$ cat config.mk
export PLATFORM = asap7
export DESIGN_NAME = popcount_frame_packer
export DESIGN_NICKNAME = d
export VERILOG_FILES = /design/src/rtl/pc_pkg.sv /design/src/rtl/popcount_frame_packer.sv
export SDC_FILE = /design/constraint.sdc
export NUM_CORES = 1
export LEC_CHECK = 0
export BUFFER_PORTS_ARGS = -buffer_cell BUFx2_ASAP7_75t_R
export CORE_ASPECT_RATIO = 1.25
export CORE_MARGIN = 1.2
export CORE_UTILIZATION = 55
export CORNER = WC
export CTS_BUF_LIST = BUFx4_ASAP7_75t_R BUFx8_ASAP7_75t_R
export DETAILED_ROUTE_END_ITERATION = 8
export GPL_ROUTABILITY_DRIVEN = 0
export HOLD_SLACK_MARGIN = 2.0
export MAX_ROUTING_LAYER = M5
export PLACE_DENSITY_LB_ADDON = 0.2
export SLEW_MARGIN = 20
export SYNTH_ARGS = -nofsm -noshare
export SYNTH_HDL_FRONTEND = slang
export SYNTH_SLANG_ARGS = --single-unit
$ cat constraint.sdc
# times in ps, capacitances in fF
create_clock -name clk -period 960 [get_ports clk]
set_clock_uncertainty 5 [all_clocks]
set_input_delay 48 -clock clk [delete_from_list [all_inputs] [get_ports clk]]
set_output_delay 48 -clock clk [all_outputs]
set_load 1 [all_outputs]
$ cat src/rtl/pc_pkg.sv
// Shared constants and state encoding for the popcount frame packer.
package pc_pkg;

    localparam int PC_IN_W  = 8;
    localparam int PC_VEC_W = 255;
    localparam int PC_BEATS = 32;
    localparam int PC_IDX_W = 5;

    typedef enum logic {
        FILL = 1'b0,
        HOLD = 1'b1
    } pc_state_t;

endpackage

$ cat src/rtl/popcount_frame_packer.sv
// Packs up to 32 byte beats into a 255-bit vector for the downstream popcount stage,
// holding the frame on a valid/ready handshake until the consumer takes it.
module popcount_frame_packer
    import pc_pkg::*;
#(
    parameter int IN_W  = PC_IN_W,
    parameter int VEC_W = PC_VEC_W
) (
    input  logic             clk,
    input  logic             rst_n,
    input  logic [IN_W-1:0]  s_data,
    input  logic             s_valid,
    input  logic             s_last,
    output logic             s_ready,
    output logic [VEC_W-1:0] out_vec,
    output logic             out_valid,
    input  logic             out_ready,
    output logic             out_short
);

    pc_state_t             state;
    pc_state_t             state_nxt;
    logic [PC_IDX_W-1:0]   beat_idx;
    logic                  armed;
    logic [VEC_W-1:0]      vec;
    logic [VEC_W-1:0]      vec_nxt;
    logic [VEC_W:0]        lanes;
    logic                  short_q;
    logic                  accept;
    logic                  last_beat;
    logic                  close;

    // armed keeps s_ready low until the first edge after reset release
    assign s_ready   = armed & (state == FILL);
    assign out_valid = (state == HOLD);
    assign out_vec   = vec;
    assign out_short = short_q;

    assign accept    = s_valid & s_ready;
    assign last_beat = (beat_idx == PC_IDX_W'(PC_BEATS - 1));
    assign close     = accept & (s_last | last_beat);

    // Byte-lane write on a 256-bit scratch so beat 31 bit 7 simply falls off the top
    always_comb begin
        lanes = {1'b0, vec};
        if (accept) begin
            if (beat_idx == '0) begin
                lanes[VEC_W:IN_W] = '0;
            end
            lanes[{beat_idx, 3'b000} +: IN_W] = s_data;
        end
        vec_nxt = lanes[VEC_W-1:0];
    end

    always_comb begin
        state_nxt = state;
        case (state)
            FILL: if (close)     state_nxt = HOLD;
            HOLD: if (out_ready) state_nxt = FILL;
        endcase
    end

    always_ff @(posedge clk or negedge rst_n) begin
        if (!rst_n) begin
            state    <= FILL;
            beat_idx <= '0;
            vec      <= '0;
            short_q  <= 1'b0;
            armed    <= 1'b0;
        end else begin
            state <= state_nxt;
            armed <= 1'b1;
            vec   <= vec_nxt;
            if (accept) begin
                beat_idx <= close ? '0 : beat_idx + PC_IDX_W'(1);
            end
            if (close) begin
                short_q <= s_last & ~last_beat;
            end
        end
    end

endmodule
# Word-level counts from Yosys, hierarchy flattened
# Index checks and enable logic that the tools add are counted.
# W data, S select, Z words.
# op_classes
reduce_logical	1
n_eq_ne	1
n_addsub	2
shifts	2
bitwise_logic	7
muxes	7
# op_table
cell	n
$bwmux W256	1
$shift A8 B10 Y256 const A	1
$shiftx A8 B10 Y256	1
$mux W248	1
$mux W247	1
$neg A8 Y10	1
$add A5 B1 Y5 const B	1
$eq A5 B5 Y1 const B	1
$logic_not A5 Y1	1
$mux W5	1
$and A1 B1 Y1	4
$mux W1	2
$not A1 Y1	2
$pmux W1 S2	1
$or A1 B1 Y1	1
# totals
input_bits	13
regBits	263
wordCells	25

# Logic depth before layout (Yosys ltp)
# Gate-level depths: netlist of run 1.
# logic_depth
depth_word	6
mapped_depth	8
mapped_depth_nobuf	4

# Worst setup path before layout of run 1
# No wires, ideal clock.
# synth_timing
path_kind	register to register
from	reg armed
to	reg vec[64] (netlist: out_vec[64])
setup_slack_ps	516.9
required_ps	921.0
arrival_ps	404.0
path_stages_with_launch	7
n_path_buf	2
setup_time_ps	34.0
cell_sequence	DFFASRHQNx1 -> INVx1 -> AND4x1 -> BUFx3 -> BUFx2 -> AND2x2 -> OA21x2
# synth_between
elab_chain_cells	2
# synth_rtl
element	line	rtl
from (decl)	popcount_frame_packer.sv:24	logic armed;
from (signal assigned)	popcount_frame_packer.sv:69	armed <= 1'b0;
from (signal assigned)	popcount_frame_packer.sv:72	armed <= 1'b1;
$and A1 B1 Y1	popcount_frame_packer.sv:34	assign s_ready = armed & (state == FILL);
$and A1 B1 Y1	popcount_frame_packer.sv:39	assign accept = s_valid & s_ready;
to (signal assigned)	popcount_frame_packer.sv:73	vec <= vec_nxt;
to (decl)	popcount_frame_packer.sv:25	logic [VEC_W-1:0] vec;
# No other way between the ends.
# A chain may end at the register's enable or synchronous reset.

# Final worst setup path of run 1
# layout_timing
from	reg beat_idx[0]
to	reg vec[240] (netlist: out_vec[240])
# layout_between
elab_chain_cells	4
# layout_rtl
element	line	rtl
from (decl)	popcount_frame_packer.sv:23	logic [PC_IDX_W-1:0] beat_idx;
from (signal assigned)	popcount_frame_packer.sv:75	beat_idx <= close ? '0 : beat_idx + PC_IDX_W'(1);
branches (longest 3 deep; another with $neg A8 Y10)	n/a	
$bwmux W256 *	popcount_frame_packer.sv:50	lanes[{beat_idx, 3'b000} +: IN_W] = s_data;
# Mark *: on every way between the ends. The select of a mux whose other input is x is not followed.

==> impl_metrics.ini, run 1 <==
[place]
dp.cells = 1945
port_buffers = 270
dp_hpwl_mm = 3.58

[timing]
hold_viol = 0
setup_viol = 0
min_period_ps = 646
max_slew.worst_pin.slew_ps = 246
max_freq_mhz = 1550
min_period_over_period_pct = 67.3
slew_headroom_pct = 23.3
slew_violations = 0
tns_ps = 0
rsz0062_at_grt = false

[setup_path]
critPathKind = reg2reg
path_buf_inv = 2
max_stage_delay_ps = 167
crit_family = simple AND/OR/NAND/NOR gates
critPathCaptureType = flop
ff2ff_path_depth = 5
crit_fanout = 23
rr_endpoint = out_vec[240]$_DFFE_PN0P_
path_cells = INVx1 -> BUFx2 -> OR5x1 -> NOR2x1 -> AOI21x1
cp.required_ps = 1063
reg2reg_slack_ps = 314
cp.arrival_ps = 749
cpMaxStageDelayCell = DFFASRHQNx1
worstReg2RegStart = beat_idx[0]$_DFFE_PN0P_
startpoint_type = flop

[layout]
multi_input_area_um2 = 73.3
diodes = 0
drive_gt1_share_pct = 25.9
seq_area_um2 = 99.7
fillers = 1929
synthToLayoutAreaGrowth_pct = 17.8
stdcell_count = 2027
final_util_pct = 65.6
nets = 1862

[clocking]
numCtsBuffers = 30
clk_path_buf_depth = 3
clk_pin_slew_ps = 24
htreeDepth = 1
postCtsSetupRepairBufs = 0
root_buffer = BUFx4
clk_latency_ps = 151
cts_hold_buf = 22
cts_tree = built
clock_sinks = 263

[logic_synthesis]
synth_area_leaders = DFFASRHQNx1, INVx1, AO21x1, BUFx2, NOR2x1
ys.flop_type = DFFASRHQNx1
yosysTopAreaCell = DFFASRHQNx1
yosysWarningCount = 1
async_flop_share_pct = 100
ys_types = 38
ys_ff_latch = 263
synthCells = 1379
syn_avg_cell_area_um2 = 0.144
synth_top_area_share_pct = 50.3
seq_area_frac_synth_pct = 50.3
synth_area_um2 = 198

[grt]
grt_overflow = 0
globalRouteTotalUtil_pct = 17.4
grt_pass1_vias = 13600
grt_pass1_wl_mm = 7.79
grt_max_degree = 84

[status]
status = finished, final reports clean

[hold_path]
hp-start = s_data[5]
hp-class = in2reg
worstHoldEndpoint = out_vec[165]$_DFFE_PN0P_
min_path_cells = 3

[floorplanning]
rows = 78
start_util_pct = 55.7
die_h_um = 23.6
ios = 271
die_w_um = 19.4
dieArea_um2 = 458
coreArea_um2 = 356

[power_and_ir_drop]
p_leak_nw = 2650
power_density_mw_per_mm2 = 2580
total_power_w = 0.000604
peakVddDrop_uv = 1300

[detailed_routing]
first_pass_iters = 5
drc = 0
drt_iter0_markers = 479
via_count = 15300
wl_mm = 5.22
drt.antenna.violating_nets = 0
avgRoutedWirePerCell_um = 2.58
viasPerCell = 7.55

[job]
drv_cap = 0
## worst max-delay path by stage
| stage | startpoint | end | slack, ps | cells after the start |
|---|---|---|---|---|
| floorplan | armed$_DFF_PN0_ | out_vec[64]$_DFFE_PN0P_ | 517 | 6 |
| global placement | beat_idx[2]$_DFFE_PN0P_ | out_vec[58]$_DFFE_PN0P_ | 322 | 5 |
| detailed placement | beat_idx[1]$_DFFE_PN0P_ | out_vec[20]$_DFFE_PN0P_ | 335 | 6 |
| CTS | beat_idx[1]$_DFFE_PN0P_ | out_vec[21]$_DFFE_PN0P_ | 326 | 6 |
| global route | beat_idx[0]$_DFFE_PN0P_ | out_vec[240]$_DFFE_PN0P_ | 304 | 5 |
| finish | beat_idx[0]$_DFFE_PN0P_ | out_vec[240]$_DFFE_PN0P_ | 314 | 5 |
## kinds of logic after synthesis
family                    Yosys count  synth area share [%]
buffers and inverters             424                  12.7
DFF                               263                  50.3
and+or+nand+nor                   298                  14.5
xor gates and xnor gates            2                 0.162
other                               1                0.0221
AOI/OAI and AO/OA                 391                  22.3
## cell type report
| type | instances | share of cell area, % |
|---|---|---|
| inverter | 273 | 5.12 |
| clock buffer | 52 | 3.36 |
| timing repair buffer | 326 | 10.5 |
| multi-input combinational | 691 | 31.4 |
| clock inverter | 2 | 0.0499 |
| tie | 264 | 4.94 |
| tap | 156 | 1.95 |
| sequential | 263 | 42.7 |
## per-stage QoR
step / worst slack, ps / instance area (µm²) / hold WS [ps]
after global routing: 304 / 234 / 2.57
final: 314 / 234 / 13.8
after CTS: 326 / 233 / 4.31
after floorplan: 517 / 210 / 14.8
after global placement: 322 / 223 / 60.0
after detailed placement: 335 / 223 / 60.6
## flip-flops by register name (all words and copies together), names as in the netlist
register	cells
out_vec	255
out_valid	1
armed	1
out_short	1
beat_idx	5
## layout by cell type, fill, tap and decap left out, drive strengths merged
cell type    n
AO221       52
AO32        25
AO21       129
OA21        46
OA211       10
AO22         3
NOR2        91
OA22        16
BUF        378
TIEHI      264
NOR3         1
AND3        54
OAI21       64
AOI21       25
OR4         36
XNOR2        2
AND5        14
AND4        48
OR2          4
OR3          6
DFFASRHQN  263
NAND2       18
OAI22        7
INV        275
AOI211      14
AND2        18
OR5          7
NAND3        1
## metal layers
layer | part of all wire [%] | track usage [%] | vias to the layer above | wire [µm]
M2 | 34 | 31.1 | 8385 | 1760
M7 | 0 | - | - | 0
M3 | 50 | 27.8 | 1431 | 2600
M1 | - | - | 5296 | -
M6 | 0 | - | 0 | 0
M4 | 12 | 2.78 | 200 | 652
M5 | 4.0 | 3.51 | 0 | 211
## power by group
group	total, W	leakage, nW	switching [W]	internal, W
registers	0.000216	495	0.0000160	0.000200
logic	0.000180	2010	0.000109	0.0000688
clock network	0.000207	145	0.0000861	0.000121
total	0.000604	2650	0.000212	0.000389
## synth_stat cells, types with 11 or more instances
library cell	count
NOR2x1	90
INVx1	272
AND2x2	18
AND5x1	11
OAI21x1	64
AOI211x1	14
BUFx2	109
AND3x1	53
BUFx3	25
AO221x1	52
AO21x1	129
OA22x2	16
AOI21x1	25
DFFASRHQNx1	263
AND4x1	48
NAND2x1	17
OA21x2	46
OR4x1	36
AO32x1	25
## tightest hold or removal path, cell delays in order
cell and delay [ps]:
BUFx2 23, BUFx2 61, AO21x1 50
(Power assumes the default switching activity.)
==> run 2, diff against run 1 <==
==> constraint.sdc (replaced) <==
# times in ps, capacitances in fF
create_clock -name clk -period 630 [get_ports clk]
set_clock_uncertainty 5 [all_clocks]
set_input_delay 31.5 -clock clk [delete_from_list [all_inputs] [get_ports clk]]
set_output_delay 31.5 -clock clk [all_outputs]
set_load 1 [all_outputs]
==> run 2 against run 1 <==
  * Cell area up 0.87%
  * Clock power is 53% higher
  * Fmax is 13% higher
  * Non-clock buffer count up 26
  * Critical path type unchanged
  * Core utilization grew 0.57 points
  * Worst setup slack worse by 250 ps
  * Sequential share of layout area down 0.37 points
  * Combinational power up 54%
  * Global-route usage rose by 0.23 points
  * Die area stayed put
  * Worst hold slack worse by 2.4 ps
==> impl_metrics.ini, run 2 (same netlist as run 1, synthesis figures left out) <==
[setup_path]
crit_fanout = 18
worstReg2RegStart = beat_idx[1]$_DFFE_PN0P_
cpMaxStageDelayCell = DFFASRHQNx1
rr_endpoint = out_vec[246]$_DFFE_PN0P_
cp.arrival_ps = 675
path_cells = BUFx3 -> OR5x1 -> NOR2x1 -> AOI21x1
reg2reg_slack_ps = 59
critPathCaptureType = flop
ff2ff_path_depth = 4
critPathKind = reg2reg
startpoint_type = flop
cp.required_ps = 734
max_stage_delay_ps = 161

[status]
status = finished, final reports clean

[layout]
drive_gt1_share_pct = 26.8
largest_reg_flops = 255
stdcell_count = 2050
nets = 1888
layout_common_cells = BUFx2, INVx1, TIEHIx1
final_common_cell = BUFx2
synthToLayoutAreaGrowth_pct = 18.8
fillers = 1950
diodes = 0

[clocking]
clock_sinks = 263
clk_latency_ps = 153
numCtsBuffers = 30
postCtsSetupRepairBufs = 0
clk_pin_slew_ps = 24
clk_path_buf_depth = 3
root_buffer = BUFx4
htreeDepth = 1
cts_tree = built

[grt]
grt_pass1_wl_mm = 7.85
grt_pass1_vias = 13400
grt_max_degree = 80
grt_overflow = 0
globalRouteTotalUtil_pct = 17.6

[timing]
tns_ps = 0
hold_viol = 0
setup_viol = 0
rsz0062_at_grt = false
max_freq_mhz = 1750
min_period_over_period_pct = 90.6
min_period_ps = 571
max_slew.worst_pin.slew_ps = 239
slew_headroom_pct = 25.3
slew_violations = 0

[floorplanning]
die_h_um = 23.6
coreArea_um2 = 356
start_util_pct = 55.7
die_w_um = 19.4
dieArea_um2 = 458
rows = 78
ios = 271

[detailed_routing]
route.m3.wl_mm = 2.63
viasPerCell = 7.47
first_pass_iters = 5
avgRoutedWirePerCell_um = 2.60
wl_mm = 5.33
via_count = 15300
wl_m2_mm = 1.69
drc = 0
dr_wl_m4_um = 789
drt.antenna.violating_nets = 0
drt_iter0_markers = 593

[hold_path]
worstHoldEndpoint = beat_idx[4]$_DFFE_PN0P_
hp-class = in2reg
min_path_cells = 6
hp-start = s_last

[power_and_ir_drop]
power_density_mw_per_mm2 = 3930
peakVddDrop_uv = 1800
p_leak_nw = 2700

[place]
port_buffers = 270
dp.cells = 1959
dp_hpwl_mm = 3.60

[job]
drv_cap = 0
==> run 2: cell count changes in the layout (fill, tap and decap cells not counted), sizes merged <==
cell / delta
BUF: +24
INV: -1
==> run 2: metrics by stage <==
| step | area [µm²] | hold WS (ps) | worst slack, ps | power, W | util [%] |
|---|---|---|---|---|---|
| finish | 236 | 11.4 | 59.2 | 0.000926 | 66.2 |
| global route | 236 | 4.61 | 41.5 | 0.000953 | 66.2 |
| CTS | 236 | 4.69 | 69.0 | 0.000923 | 66.2 |
| detailed placement | 225 | 44.6 | 78.5 | 0.000606 | 63.1 |
| global placement | 224 | 43.5 | 91.6 | 0.000603 | 63.1 |
| floorplan | 210 | -1.75 | 187 | 0.000537 | - |
==> run 2: cell type report <==
| cell class | count | area [µm²] | share of cell area, % |
|---|---|---|---|
| clock buffers | 50 | 7.80 | 3.31 |
| clock inverters | 1 | 0.102 | 0.0433 |
| inverters | 273 | 12.0 | 5.08 |
| multi-input cells | 691 | 73.3 | 31.1 |
| flip-flops and latches | 263 | 99.7 | 42.3 |
| well taps | 156 | 4.55 | 1.93 |
| tie cells | 264 | 11.5 | 4.90 |
| repair buffers | 352 | 26.7 | 11.3 |
==> run 2: timing repair <==
item	in CTS	in global routing
endpoints found under the hold margin	197	9
setup endpoints to repair	0	0
hold buffers	39	1
==> run 2: per-layer routing <==
metal | track usage, % | vias to the layer above | share of wire (%)
M7 | - | - | 0
M5 | 3.31 | 0 | 4.1
M2 | 31.3 | 8233 | 32
M4 | 3.44 | 208 | 15
M6 | - | 0 | 0
M3 | 28.1 | 1529 | 49
M1 | - | 5345 | -
==> run 2: how the worst max path moves through the flow <==
stage	startpoint	end	slack, ps	cells after the start
CTS	beat_idx[1]$_DFFE_PN0P_	out_vec[21]$_DFFE_PN0P_	69	5
detailed placement	beat_idx[1]$_DFFE_PN0P_	out_vec[21]$_DFFE_PN0P_	79	5
global route	beat_idx[1]$_DFFE_PN0P_	out_vec[246]$_DFFE_PN0P_	42	4
finish	beat_idx[1]$_DFFE_PN0P_	out_vec[246]$_DFFE_PN0P_	59	4
floorplan	armed$_DFF_PN0_	out_vec[64]$_DFFE_PN0P_	187	6
global placement	beat_idx[1]$_DFFE_PN0P_	out_vec[20]$_DFFE_PN0P_	92	5
==> run 2: power by group <==
group / switching, W / total, W / internal, W
Combinational: 0.000168 / 0.000277 / 0.000107
Sequential: 0.0000263 / 0.000331 / 0.000304
Clock: 0.000133 / 0.000317 / 0.000184
==> run 2: worst max-delay path, delay by kind of cell (launching register included) <==
kind                   cells  cell delay, ps
buffers and inverters      1              80
AOI/OAI and AO/OA          1              33
DFF                        1             161
and+or+nand+nor            2             239
==> run 3, diff against run 2 <==
--- a/config.mk
+++ b/config.mk
@@ -14,7 +14,6 @@
 export DETAILED_ROUTE_END_ITERATION = 8
 export GPL_ROUTABILITY_DRIVEN = 0
 export HOLD_SLACK_MARGIN = 2.0
-export MAX_ROUTING_LAYER = M5
 export PLACE_DENSITY_LB_ADDON = 0.2
 export SLEW_MARGIN = 20
 export SYNTH_ARGS = -nofsm -noshare
==> run 3 against run 2 <==
  * Die area unchanged
  * Register-to-register slack improved by 2 ps
  * Cell area decreased by 0.53%
  * Global-route usage decreased by 4.2 points
  * First-iteration DRC count decreased by 8.4%
  * Cell count decreased by 0.20%
  * Clock power decreased by 12%
  * Non-clock buffer count unchanged
  * Count of clock-buffer cells in the layout decreased by 10
  * Routed wire length decreased by 1.1%
  * Worst hold slack improved by 2.1 ps
  * Critical endpoint is now out_vec[23]$_DFFE_PN0P_
  * Largest cell class unchanged
==> impl_metrics.ini, run 3 (same netlist as run 1, synthesis figures left out) <==
[clocking]
htreeDepth = 1
clk_pin_slew_ps = 25
postCtsSetupRepairBufs = 0
root_buffer = BUFx4
clk_path_buf_depth = 3
cts_tree = built
numCtsBuffers = 30
clk_latency_ps = 152
cts_hold_buf = 39
clock_sinks = 263

[detailed_routing]
wl_m2_mm = 1.68
route.m3.wl_mm = 2.65
viasPerCell = 7.56
wl_mm = 5.27
drt_iter0_markers = 543
via_count = 15500
drt.antenna.violating_nets = 0
drc = 0
avgRoutedWirePerCell_um = 2.58
dr_wl_m4_um = 762
first_pass_iters = 4

[layout]
drive_gt1_share_pct = 26.7
stdcell_count = 2046
layout_common_cells = BUFx2, INVx1, TIEHIx1
nets = 1888
final_common_cell = BUFx2
largest_reg_flops = 255
diodes = 0
synthToLayoutAreaGrowth_pct = 18.2

[timing]
max_slew.worst_pin.slew_ps = 242
min_period_over_period_pct = 90.2
slew_violations = 0
min_period_ps = 568
setup_viol = 0
tns_ps = 0
max_freq_mhz = 1760
slew_headroom_pct = 24.3
hold_viol = 0
rsz0062_at_grt = false

[grt]
globalRouteTotalUtil_pct = 13.4
grt_overflow = 0
grt_pass1_vias = 13600
grt_pass1_wl_mm = 7.88
grt_max_degree = 81

[place]
dp_hpwl_mm = 3.58
dp.cells = 1959
port_buffers = 270

[status]
status = finished, final reports clean

[power_and_ir_drop]
total_power_w = 0.000887
combPwrFrac_pct = 31.1
clkPwrFrac_pct = 31.6
peakVddDrop_uv = 1830
p_int_w = 0.000561
p_leak_nw = 2670
power_density_mw_per_mm2 = 3790
swShare_pct = 36.5
seqPwrFrac_pct = 37.3
p_sw_w = 0.000324

[setup_path]
worstSetupStartpoint = beat_idx[1]$_DFFE_PN0P_
critPathCaptureType = flop
endpoint = out_vec[23]$_DFFE_PN0P_
cp.required_ps = 741
cp.arrival_ps = 679
ff2ff_path_depth = 5
rr_endpoint = out_vec[23]$_DFFE_PN0P_
reg2reg_slack_ps = 62
worstReg2RegStart = beat_idx[1]$_DFFE_PN0P_
startpoint_type = flop
crit_fanout = 55
critPathKind = reg2reg

[floorplanning]
start_util_pct = 55.7
rows = 78
ios = 271
die_h_um = 23.6
die_w_um = 19.4
dieArea_um2 = 458
coreArea_um2 = 356

[job]
drv_cap = 0

[hold_path]
hp-class = in2reg
==> run 3: through the flow <==
| step | cell area (µm²) | utilization [%] | hold WS, ps | setup slack, ps |
|---|---|---|---|---|
| global route | 234 | 65.8 | 5.79 | 51.9 |
| finish | 234 | 65.8 | 13.5 | 61.6 |
| CTS | 234 | 65.8 | 4.74 | 68.9 |
| detailed placement | 225 | 63.1 | 43.7 | 80.0 |
| floorplan | 210 | - | -1.75 | 187 |
| global placement | 224 | 63.1 | 43.5 | 91.4 |
==> run 3: how the worst min path moves through the flow <==
stage               from                       end  slack (ps)  cells past startpoint
6_report          s_last   beat_idx[4]$_DFFE_PN0P_          14                      6
5_1_grt           s_last   beat_idx[4]$_DFFE_PN0P_           6                      6
4_1_cts            rst_n  out_vec[215]$_DFFE_PN0P_           5                      5
3_5_place_dp   out_ready       out_valid$_DFF_PN0_          44                      2
3_3_place_gp   out_ready       out_valid$_DFF_PN0_          44                      2
2_1_floorplan      rst_n           armed$_DFF_PN0_          -2                      0
==> run 3: power groups by stage <==
stage	clock (W)	combinational (W)	sequential (W)
2_1_floorplan	0	0.000209	0.000328
3_3_place_gp	0	0.000267	0.000335
3_5_place_dp	0	0.000270	0.000335
4_1_cts	0.000281	0.000275	0.000330
5_1_grt	0.000294	0.000289	0.000333
6_report	0.000280	0.000276	0.000331
==> run 3: final cells by class <==
class,count,area [µm²]
Tie cell,264,11.5
Timing Repair Buffer,352,26.7
Inverter,273,12.0
Fill cell,1954,122
Tap cell,156,4.55
Clock buffer,40,6.20
Clock inverter,7,0.467
Sequential cell,263,99.7
Multi-Input combinational cell,691,73.3
==> run 3: layer usage <==
layer | share of wire (%) | track usage [%] | vias to the layer above
M1 | - | - | 5341
M2 | 32 | 31.0 | 8440
M3 | 50 | 28.1 | 1474
M4 | 14 | 3.55 | 203
M5 | 3.5 | 3.03 | 0
M6 | 0 | 0 | 0
M7 | 0 | 0 | -
==> run 3: worst max-delay path, stage by stage (launching register included) <==
cell,delay (ps)
DFFASRHQNx1,160
AND4x1,78
BUFx5,85
XNOR2x2,84
AND3x2,68
OA21x2,42
